<file path="src/rtl/mac_output_stage.sv">
// mac_output_stage: captures MAC sums, adds per-channel bias, applies ReLU/saturation, buffers in a FWFT FIFO
module mac_output_stage #(
  parameter int BW = 16,
  parameter int LAT = 3,
  parameter int NUM_OUT = 16,
  parameter int FIFO_DEPTH = 4,
  parameter bit RELU = 1'b1
) (
  input  logic                            clk,
  input  logic                            rst_n,
  input  logic                            new_sum,
  input  logic [BW-1:0]                   mac_in,
  input  logic                            bias_wr_en,
  input  logic [$clog2(NUM_OUT)-1:0]      bias_wr_addr,
  input  logic [BW-1:0]                   bias_wr_data,
  input  logic                            out_ready,
  output logic                            out_valid,
  output logic [BW-1:0]                   out_data,
  output logic [$clog2(NUM_OUT)-1:0]      out_chan,
  output logic [$clog2(FIFO_DEPTH):0]     fifo_count,
  output logic                            overflow
);
  localparam int CW = $clog2(NUM_OUT);
  localparam int AW = $clog2(FIFO_DEPTH);
  logic armed_q, armed_d, s1_v_q, s1_v_d, s2_v_q, s2_v_d, ovf_q, ovf_d;
  logic [LAT-1:0] tap_q, tap_d;
  logic [CW-1:0] chan_q, chan_d, s1_chan_q, s1_chan_d, s2_chan_q, s2_chan_d;
  logic [BW:0] s1_q, s1_d, r;
  logic [BW-1:0] s2_q, s2_d;
  logic [BW-1:0] bias_q [NUM_OUT];
  logic [BW-1:0] bias_d [NUM_OUT];
  logic [CW+BW-1:0] mem_q [FIFO_DEPTH];
  logic [CW+BW-1:0] mem_d [FIFO_DEPTH];
  logic [AW-1:0] wr_q, wr_d, rd_q, rd_d;
  logic [AW:0] cnt_q, cnt_d;
  logic fire, pop, push;

  always_comb begin
    fire = tap_q[LAT-1];
    tap_d = (tap_q << 1) | LAT'(new_sum & armed_q);
    armed_d = armed_q | new_sum;
    bias_d = bias_q;
    if (bias_wr_en) bias_d[bias_wr_addr] = bias_wr_data;
    chan_d = fire ? (chan_q == CW'(NUM_OUT - 1) ? '0 : chan_q + CW'(1)) : chan_q;
    s1_d = fire ? {mac_in[BW-1], mac_in} + {bias_q[chan_q][BW-1], bias_q[chan_q]} : s1_q;
    s1_v_d = fire;
    s1_chan_d = fire ? chan_q : s1_chan_q;
    r = (RELU && s1_q[BW]) ? '0 : s1_q;
    s2_d = (r[BW] != r[BW-1]) ? {r[BW], {(BW-1){~r[BW]}}} : r[BW-1:0];
    s2_v_d = s1_v_q;
    s2_chan_d = s1_chan_q;
    out_valid = cnt_q != '0;
    pop = out_valid & out_ready;
    push = s2_v_q & ((cnt_q != (AW+1)'(FIFO_DEPTH)) | pop);
    ovf_d = ovf_q | (s2_v_q & ~push);
    mem_d = mem_q;
    if (push) mem_d[wr_q] = {s2_chan_q, s2_q};
    wr_d = wr_q + AW'(push);
    rd_d = rd_q + AW'(pop);
    cnt_d = cnt_q + (AW+1)'(push) - (AW+1)'(pop);
    {out_chan, out_data} = out_valid ? mem_q[rd_q] : '0;
    fifo_count = cnt_q;
    overflow = ovf_q;
  end

  always_ff @(posedge clk or negedge rst_n) begin
    if (!rst_n) begin
      armed_q <= 1'b0;
      tap_q <= '0;
      chan_q <= '0;
      s1_q <= '0;
      s1_v_q <= 1'b0;
      s1_chan_q <= '0;
      s2_q <= '0;
      s2_v_q <= 1'b0;
      s2_chan_q <= '0;
      bias_q <= '{default: '0};
      mem_q <= '{default: '0};
      wr_q <= '0;
      rd_q <= '0;
      cnt_q <= '0;
      ovf_q <= 1'b0;
    end else begin
      armed_q <= armed_d;
      tap_q <= tap_d;
      chan_q <= chan_d;
      s1_q <= s1_d;
      s1_v_q <= s1_v_d;
      s1_chan_q <= s1_chan_d;
      s2_q <= s2_d;
      s2_v_q <= s2_v_d;
      s2_chan_q <= s2_chan_d;
      bias_q <= bias_d;
      mem_q <= mem_d;
      wr_q <= wr_d;
      rd_q <= rd_d;
      cnt_q <= cnt_d;
      ovf_q <= ovf_d;
    end
  end
endmodule

</file>
<file path="config.mk">
export PLATFORM = asap7
export DESIGN_NAME = mac_output_stage
export DESIGN_NICKNAME = d
export VERILOG_FILES = /design/src/rtl/mac_output_stage.sv
export SDC_FILE = /design/constraint.sdc
export NUM_CORES = 1
export LEC_CHECK = 0
export ABC_AREA = 1
export BUFFER_PORTS_ARGS = -buffer_cell BUFx2_ASAP7_75t_R
export CAP_MARGIN = 20
export CELL_PAD_IN_SITES_DETAIL_PLACEMENT = 0
export CELL_PAD_IN_SITES_GLOBAL_PLACEMENT = 1
export CORE_MARGIN = 1.2
export CORE_UTILIZATION = 50
export CORNER = BC
export DETAILED_ROUTE_END_ITERATION = 6
export PLACE_DENSITY_LB_ADDON = 0.1
export SLEW_MARGIN = 30
export SYNTH_ARGS = -nofsm -noshare
export SYNTH_HDL_FRONTEND = slang
export SYNTH_SLANG_ARGS = --single-unit
</file>
<file path="constraint.sdc">
# times in ps, capacitances in fF
create_clock -name clk -period 440 [get_ports clk]
set_clock_uncertainty 20 [all_clocks]
set_input_delay 88 -clock clk [delete_from_list [all_inputs] [get_ports clk]]
set_output_delay 88 -clock clk [all_outputs]
set_load 1 [all_outputs]
</file>
==> results by group, run 1 <==
Finish
  – Commonest cells after routing, fill and taps aside: DFFASRHQNx1, TIEHIx1, NAND2x1, NOR2x1, OA21x2
  – Final Net Count: 2795
  – Ant diodes: 0
  – Area growth syn-to-layout: 9.47%
  – Share of layout cells above drive strength 1: 0.181

Synthesis
  – Avg Inst Size Synth: 0.140 sq um
  – Unique masters post-synth: 37
  – Yosys reg bits: 390
  – Yosys warnings: 1
  – Post-Syn Area: 331 sq um
  – Synth Instances: 2360
  – Seq/Total Area, Yosys: 0.447

Timing
  – Setup TNS Final: 0 ps
  – Clock period minus worst slack: 427 ps
  – Min Hold Slack: 7.56 ps
  – Final worst path period share: 0.971
  – Worst-Margin Slew: 203 ps
  – Max_slew headroom: 0.366
  – F_max: 2.34 GHz
  – Slew Viols, Final: 0
  – Final hold viol count: 0
  – Unrepaired setup endpoints after global routing: false
  – Final setup fails: 0
  – Final WS setup: 12.8 ps

Place
  – Detailed placement HPWL: 5180 um
  – Post-Place Setup Slack: 18.0 ps
  – Placer Congestion: 0.602
  – Port bufs: 64

Pwr
  – Leak: 0.170 uW
  – IR drop worst, VDD: 10600 uV
  – PnR Total Power: 7390 uW
  – P per Cell Area: 20400 mW/mm^2

Drt
  – DRC: 0
  – Vias per inst: 7.38
  – Vias: 22200
  – Pre-antenna DRT Iters: 4
  – 1st-iter DRT viols: 397
  – Routed length on M4: 698 um
  – Avg WL per Cell: 2.55 um
  – WL M2: 2870 um
  – Final wirelength: 7650 um
  – Detail Route Antenna Nets: 0
  – WL M3: 3940 um

Clock tree
  – Worst-skew pair later-pin latency: 76 ps
  – Clock Root Buffer: BUFx8
  – Htree depth: 1
  – CTS clk-pin slew, worst paths: 17 ps
  – Resize count post-CTS: 0
  – CTS tree: done
  – CTS Buffer Depth: 3
  – Clock sink count: 390
  – CTS Buf Count: 22

Run status
  – Status: finished clean

Floorplan
  – Starting Density: 0.508
  – Die Wd: 28.1 um
  – Die ar.: 790 sq um
  – Die H: 28.1 um
  – Rows: 94
  – Core Region: 651 sq um
  – I/O Pins: 66

Global route
  – Grt total ovfl: 0
  – GR Util All Layers: 0.115
  – First-pass GRT wire length: 11600 um
  – Vias in the first global route: 19800
  – Largest net degree at the start of global routing: 106

Worst hold path
  – Worst min-delay path category: in -> reg

Flow run
  – Max_cap viols: 0

Worst setup path
  – R2R Setup Slk: 13 ps
  – Startpoint Class: register
  – WS Path Type: reg -> reg
  – CP Max Fanout: 27
  – CP Capture Type: register
  – Crit path required time: 475 ps
  – Crit path DAT: 463 ps
==> logic make-up (layout without fill, tap and decap cells) <==
family          after synthesis  count (layout)  synth area share
compound gates              803             803             0.256
simple gates                749             750             0.206
fa+ha+maj                     2               2           0.00124
flops                       390             390             0.447
xor+xnor                     25              25            0.0121
other cells                   2             391          0.000265
buf+inv                     389             407            0.0772
==> final timing paths <==
| kind | startpoint | endpoint | cells after the start |
|---|---|---|---|
| setup reg to reg | chan_q[1] | s1_q[15] | 14 |
| min in group asynchronous | rst_n | mem_q[45] | 2 |
| hold / removal | new_sum | armed_q | 3 |
| setup / recovery | chan_q[1] | s1_q[15] | 14 |
| hold reg to reg | s1_chan_q[3] | s2_chan_q[3] | 1 |
| max in group asynchronous | rst_n | bias_q[23] | 3 |
==> area by class of cell <==
cell class / count / area (sq um)
multi-input combinational: 1580 / 157
sequential: 390 / 148
tap: 236 / 6.88
tie: 391 / 17.1
clock inverter: 11 / 1.34
inverter: 230 / 10.3
clock buffer: 29 / 8.16
timing repair buffer: 137 / 13.0
fill: 3562 / 289
==> routing by layer <==
| layer | global-route usage | up-vias | part of all wire |
|---|---|---|---|
| M6 | 0 | 0 | 0 |
| M7 | 0 | - | 0 |
| M3 | 0.250 | 1210 | 0.52 |
| M2 | 0.278 | 12900 | 0.38 |
| M5 | 0.0155 | 0 | 0.018 |
| M1 | - | 7959 | - |
| M4 | 0.0175 | 98 | 0.091 |
==> critical path, stage by stage (launching register included) <==
cell and delay, ps:
DFFASRHQNx1 73, BUFx3 58, OAI21x1 20, AOI21x1 12, OAI21x1 9, NAND2x1 32
XNOR2x2 35, NOR2x2 12, NAND2x1 16, INVx1 12, NAND3x1 19, NAND2x1 11
AOI21x1 13, FAx1 30, AO21x1 17
==> what timing repair did <==
item                                    CTS  global route
endpoints found under the setup margin    0             1
hold buffers                              1             0
setup buffers                             0             2
hold endpoints to repair                  1             0
==> synth_stat cells <==
master / n / area [sq um]
AND2x2: 10 / 0.875
AO221x1: 6 / 0.875
AOI22x1: 4 / 0.583
AND3x1: 10 / 0.875
TIEHIx1: 1 / 0.0437
OAI21x1: 167 / 19.5
BUFx5: 3 / 0.350
BUFx2: 109 / 7.95
NAND3x1: 17 / 2.73
NAND2x1: 367 / 32.1
AOI211x1: 2 / 0.350
NOR3x1: 10 / 1.60
BUFx4: 1 / 0.102
NOR2x1: 322 / 28.2
AOI21x1: 154 / 18.0
AND4x1: 1 / 0.102
TIELOx1: 1 / 0.0437
AO21x1: 199 / 17.4
BUFx4f: 11 / 1.28
BUFx12f: 9 / 2.36
DFFASRHQNx1: 390 / 148
INVx2: 6 / 0.350
INVx11: 1 / 0.190
FAx1: 2 / 0.408
BUFx6f: 15 / 2.19
OAI22x1: 2 / 0.292
OA21x2: 264 / 26.9
AO32x1: 1 / 0.117
NOR2x2: 6 / 0.875
AO21x2: 2 / 0.204
XNOR2x2: 2 / 0.321
BUFx3: 11 / 0.962
XOR2x2: 23 / 3.69
OA211x2: 2 / 0.233
NAND2x2: 6 / 0.875
INVx3: 1 / 0.0729
INVx1: 222 / 9.71
==> power breakdown <==
part	internal (uW)	switching [uW]	leakage (uW)
Sequential	1830	305	0.0471
Combinational	1730	2470	0.114
Clock	544	509	0.00902
Total	4100	3280	0.170
==> registers in the layout, indices dropped and copies added (netlist names) <==
signal / count
armed_q: 1
s2_q: 15
overflow: 1
s1_chan_q: 4
mem_q: 76
s2_v_q: 1
s2_chan_q: 4
rd_q: 2
s1_v_q: 1
tap_q: 3
chan_q: 4
s1_q: 17
wr_q: 2
bias_q: 256
fifo_count: 3
==> metrics by stage <==
step | std cells | utilization | instance area [sq um]
detailed placement | 2959 | 0.540 | 352
floorplan | 2749 | - | 348
global placement | 2959 | 0.540 | 352
CTS | 3000 | 0.555 | 361
finish | 3004 | 0.556 | 362
global route | 3004 | 0.556 | 362
No activity file was read; power rests on OpenSTA's default activity.
==> run 2: changes to the inputs <==
--- a/config.mk
+++ b/config.mk
@@ -10,8 +10,7 @@
 export CAP_MARGIN = 20
 export CELL_PAD_IN_SITES_DETAIL_PLACEMENT = 0
 export CELL_PAD_IN_SITES_GLOBAL_PLACEMENT = 1
-export CORE_MARGIN = 1.2
-export CORE_UTILIZATION = 50
+export CORE_UTILIZATION = 45
 export CORNER = BC
 export DETAILED_ROUTE_END_ITERATION = 6
 export PLACE_DENSITY_LB_ADDON = 0.1
==> run 2 against run 1 <==
Utilization fell by 6.2 points. First-iteration DRC count rose by 24%. Clock-buffer cell count shrank 1. Non-clock buffer count down 6. Clock power decreased by 5%. Wire length is 2.4% higher. Critical path type unchanged. Largest cell class unchanged. Highest routed layer unchanged.
==> results by group, run 2 (synthesis results as in run 1) <==
Run status
  – Status: finished clean

Clock tree
  – CTS tree: done
  – Post-CTS setup buffers: 0
  – Clock Root Buffer: BUFx8
  – Clock sink count: 390
  – Htree depth: 1
  – CTS Buf Count: 22
  – CTS clk-pin slew, worst paths: 14 ps
  – CTS Buffer Depth: 3
  – Worst-skew pair later-pin latency: 75 ps

Timing
  – Worst-Margin Slew: 205 ps
  – Final setup fails: 0
  – Max_slew headroom: 0.360
  – Unrepaired setup endpoints after global routing: false
  – Final worst path period share: 0.957
  – Final hold viol count: 0
  – Min Hold Slack: 7.33 ps
  – Final WS setup: 19.0 ps
  – Setup TNS Final: 0 ps
  – Slew Viols, Final: 0
  – F_max: 2.38 GHz
  – Clock period minus worst slack: 421 ps

Floorplan
  – Die ar.: 847 sq um
  – Die Wd: 29.1 um
  – I/O Pins: 66
  – Rows: 100
  – Die H: 29.1 um
  – Core Region: 730 sq um
  – Starting Density: 0.452

Drt
  – DRC: 0
  – Top Metal Used: M5
  – Vias per inst: 7.30
  – Avg WL per Cell: 2.60 um
  – Pre-antenna DRT Iters: 5
  – Vias: 22000
  – Routed length on M4: 506 um
  – Detail Route Antenna Nets: 0
  – WL M3: 4150 um
  – WL M2: 3080 um
  – Final wirelength: 7830 um
  – 1st-iter DRT viols: 491

Worst setup path
  – Max stage delay on crit path: 47 ps
  – WS Path Type: reg -> reg
  – Register-to-Register Path Depth: 16
  – CP Capture Type: register
  – Crit path DAT: 457 ps
  – Crit-path slowest cell: DFFASRHQNx1
  – Crit-path cells: BUFx3 -> NAND2x1 -> INVx1 -> OAI21x1 -> AOI21x1 -> OAI21x1 -> AOI21x1 -> INVx2 -> AOI21x1 -> INVx1 -> OAI21x1 -> NAND3x1 -> NAND2x1 -> AOI21x1 -> FAx1 -> AO21x1
  – Startpoint Class: register
  – CP Max Fanout: 43
  – Worst path most repeated cell: AOI21x1
  – Crit path required time: 476 ps

Finish
  – Biggest regs: bias_q (256), mem_q (76), s1_q (17)
  – Top reg by flops: bias_q
  – Share of layout cells above drive strength 1: 0.179
  – Cell Count, Final, Fillers Out: 3011
  – Fillers: 3925
  – Area growth syn-to-layout: 9.09%
  – Ant diodes: 0
  – Largest register FFs: 256
  – Commonest cells after routing, fill and taps aside: DFFASRHQNx1, TIEHIx1, NAND2x1, NOR2x1, OA21x2
  – Final Net Count: 2788

Flow run
  – Max_cap viols: 0

Global route
  – GR Util All Layers: 0.110
  – Largest net degree at the start of global routing: 69
  – Vias in the first global route: 19400
  – Grt total ovfl: 0
  – First-pass GRT wire length: 11800 um

Place
  – Placer Congestion: 0.570
  – # placed instances: 2969
  – Port bufs: 64
  – Post-Place Setup Slack: 33.7 ps
  – Detailed placement HPWL: 5240 um

Worst hold path
  – Hold Path Depth: 3
  – Worst min-delay path category: in -> reg

Pwr
  – Leak: 0.169 uW
  – P per Cell Area: 20200 mW/mm^2
  – IR drop worst, VDD: 12600 uV
  – PnR Total Power: 7300 uW
[run 2: worst paths after layout]
kind	startpoint	to	slack (ps)
max in group asynchronous	rst_n	bias_q[182]	266
min reg2reg	s1_chan_q[2]	s2_chan_q[2]	8
min in group asynchronous	rst_n	fifo_count[1]	8
max reg2reg	chan_q[0]	s1_q[15]	19
min	new_sum	armed_q	7
max	chan_q[0]	s1_q[15]	19
[run 2: timing repair]
| action | in CTS | in global routing |
|---|---|---|
| gates resized for setup | 0 | 0 |
| endpoints found under the hold margin | 22 | 0 |
| hold buffers | 1 | 0 |
[run 2: per-layer routing]
| layer | vias up | track usage |
|---|---|---|
| M3 | 1028 | 0.240 |
| M5 | 0 | 0.00986 |
| M4 | 79 | 0.0134 |
| M2 | 12900 | 0.269 |
| M7 | - | 0 |
| M6 | 0 | 0 |
| M1 | 7943 | - |
[run 2: layout make-up]
| cell class | count | area [sq um] | share of cell area |
|---|---|---|---|
| Sequential cell | 390 | 148 | 0.410 |
| Tap cell | 251 | 7.32 | 0.0203 |
| Timing Repair Buffer | 131 | 12.0 | 0.0332 |
| Tie cell | 391 | 17.1 | 0.0474 |
| Clock buffer | 28 | 7.48 | 0.0207 |
| Multi-Input combinational cell | 1579 | 157 | 0.436 |
| Inverter | 230 | 10.3 | 0.0286 |
| Clock inverter | 11 | 1.47 | 0.00408 |
[run 2: stage by stage]
step,util,area [sq um]
after CTS,0.493,360
after floorplan,-,348
after global placement,0.481,351
after global routing,0.494,361
after detailed placement,0.481,351
final,0.494,361
[run 2: power breakdown]
group / internal, uW / switching [uW] / total [uW]
Sequential: 1840 / 298 / 2130
Clock: 496 / 501 / 997
Combinational: 1700 / 2470 / 4170
Total: 4030 / 3270 / 7300
[run 2: worst max-delay path, delay by kind of cell (launching register included)]
kind / cells / cell delay [ps]
buffers and inverters: 4 / 71
AO/OA/AOI/OAI: 8 / 112
flip-flops: 1 / 47
AND/OR/NAND/NOR: 3 / 71
adder cells (fa/ha/maj): 1 / 31
==> run 3: changes to the inputs <==
--- a/config.mk
+++ b/config.mk
@@ -14,6 +14,7 @@
 export CORNER = BC
 export DETAILED_ROUTE_END_ITERATION = 6
 export PLACE_DENSITY_LB_ADDON = 0.1
+export SETUP_SLACK_MARGIN = 30.0
 export SLEW_MARGIN = 30
 export SYNTH_ARGS = -nofsm -noshare
 export SYNTH_HDL_FRONTEND = slang
==> run 3 against run 2 <==
Global-route usage unchanged. Via count grew 0.85%. First-iteration DRC count up 2.6%. Highest routed layer unchanged.
==> results by group, run 3 (synthesis results as in run 1) <==
Run status
  – Status: finished clean

Clock tree
  – Htree depth: 1
  – CTS clk-pin slew, worst paths: 14 ps
  – Clock Root Buffer: BUFx8
  – CTS tree: done
  – CTS Buf Count: 22
  – Clock sink count: 390
  – Worst-skew pair later-pin latency: 75 ps
  – CTS Buffer Depth: 3

Global route
  – Vias in the first global route: 19400
  – GR Util All Layers: 0.110
  – Grt total ovfl: 0
  – First-pass GRT wire length: 11800 um
  – Largest net degree at the start of global routing: 69

Worst setup path
  – CP delay by family, top: simple AND/OR/NAND/NOR gates
  – CP Max Fanout: 43
  – Crit-path slowest cell: DFFASRHQNx1
  – WS Path Type: reg -> reg
  – Startpoint Class: register
  – Crit-path cells: BUFx4 -> NOR2x1 -> OAI21x1 -> INVx1 -> NOR2x1 -> OAI21x1 -> NAND2x1 -> FAx1 -> NAND3x1 -> AOI21x1 -> AOI21x1 -> NOR2x1 -> NOR3x1 -> OAI21x1 -> NAND2x2
  – CP Capture Type: register
  – Max stage delay on crit path: 46 ps
  – Crit path DAT: 450 ps
  – Crit path required time: 475 ps
  – WP buf/inv: 2

Floorplan
  – Rows: 100
  – I/O Pins: 66
  – Starting Density: 0.452
  – Die Wd: 29.1 um
  – Die ar.: 847 sq um
  – Die H: 29.1 um
  – Core Region: 730 sq um

Place
  – Post-Place Setup Slack: 33.7 ps
  – Detailed placement HPWL: 5240 um
  – Placer Congestion: 0.570
  – DP Area: 351 sq um
  – Port bufs: 64

Timing
  – Setup TNS Final: 0 ps
  – Worst-Margin Slew: 202 ps
  – Clock period minus worst slack: 415 ps
  – Max_slew headroom: 0.369
  – Final worst path period share: 0.943
  – Slew Viols, Final: 0
  – Unrepaired setup endpoints after global routing: false
  – Final WS setup: 24.9 ps
  – F_max: 2.41 GHz
  – Final hold viol count: 0
  – Final setup fails: 0

Finish
  – Area growth syn-to-layout: 10.1%
  – Biggest regs: bias_q (256), mem_q (76), s1_q (17)
  – Final instance area: 364 sq um
  – Final Net Count: 2816
  – Largest register FFs: 256
  – Ant diodes: 0
  – Top reg by flops: bias_q
  – Commonest cells after routing, fill and taps aside: DFFASRHQNx1, TIEHIx1, NAND2x1, NOR2x1, OA21x2
  – Finished Core Util: 0.498
  – Share of layout cells above drive strength 1: 0.189

Drt
  – 1st-iter DRT viols: 504
  – Detail Route Antenna Nets: 0
  – DRC: 0
  – Avg WL per Cell: 2.61 um
  – Vias per inst: 7.29
  – Final wirelength: 7920 um
  – Pre-antenna DRT Iters: 5
  – Vias: 22200

Worst hold path
  – Worst min-delay path category: in -> reg

Pwr
  – IR drop worst, VDD: 12500 uV
  – Leak: 0.172 uW
  – P per Cell Area: 20400 mW/mm^2

Flow run
  – Max_cap viols: 0
## run 3: cell types whose count changed in the layout (fill, tap and decap cells not counted), moves of 2 or more
cell / previous run / this run
BUFx3: 43 / 65
NAND2x1: 367 / 363
NAND2x2: 6 / 10
BUFx4f: 0 / 2
## run 3: what timing repair did
item / 4_1_cts / 5_1_grt
resized for setup: 0 / 12
setup buffers: 0 / 26
hold buffers: 1 / 0
endpoints found under the setup margin: 0 / 7
endpoints found under the hold margin: 22 / 0
## run 3: tightest hold or removal path, delay by kind of cell
family	cells	cell delay (ps)
and+or+nand+nor	1	6
buffers and inverters	2	18
## run 3: final timing paths
kind	from	to	slack, ps	depth (start not counted)
max	chan_q[0]	s1_q[14]	25	15
min	new_sum	armed_q	8	3
max reg2reg	chan_q[0]	s1_q[14]	25	15
min reg2reg	s1_chan_q[2]	s2_chan_q[2]	8	1
max in group asynchronous	rst_n	bias_q[182]	264	3
min in group asynchronous	rst_n	fifo_count[1]	9	2
## run 3: layout make-up
class,instances,area (sq um)
fill,3932,367
clock buffer,28,7.48
timing repair buffer,158,14.6
timing repair inverter,1,0.117
clock inverter,11,1.47
tap,251,7.32
tie,391,17.1
sequential,390,148
inverter,230,10.6
multi-input combinational,1579,157
## run 3: metrics by stage
step	hold slack, ps	instances	power, uW
floorplan	10.8	2749	5850
global placement	11.2	2969	6310
detailed placement	11.3	2969	6340
CTS	2.51	3009	7330
global route	1.64	3039	7690
finish	7.60	3039	7420
## run 3: routing by layer
layer | vias to the layer above | part of all wire | global-route usage | routed length, um
M7 | - | 0 | 0 | 0
M6 | 0 | 0 | 0 | 0
M5 | 0 | 0.013 | 0.00986 | 104
M4 | 84 | 0.064 | 0.0134 | 509
M3 | 995 | 0.53 | 0.240 | 4210
M2 | 13100 | 0.39 | 0.269 | 3100
M1 | 7999 | - | - | -
## run 3: power breakdown
part / switching [uW] / internal (uW)
Clock: 502 / 496
Combinational: 2510 / 1780
Sequential: 298 / 1840
Total: 3310 / 4110
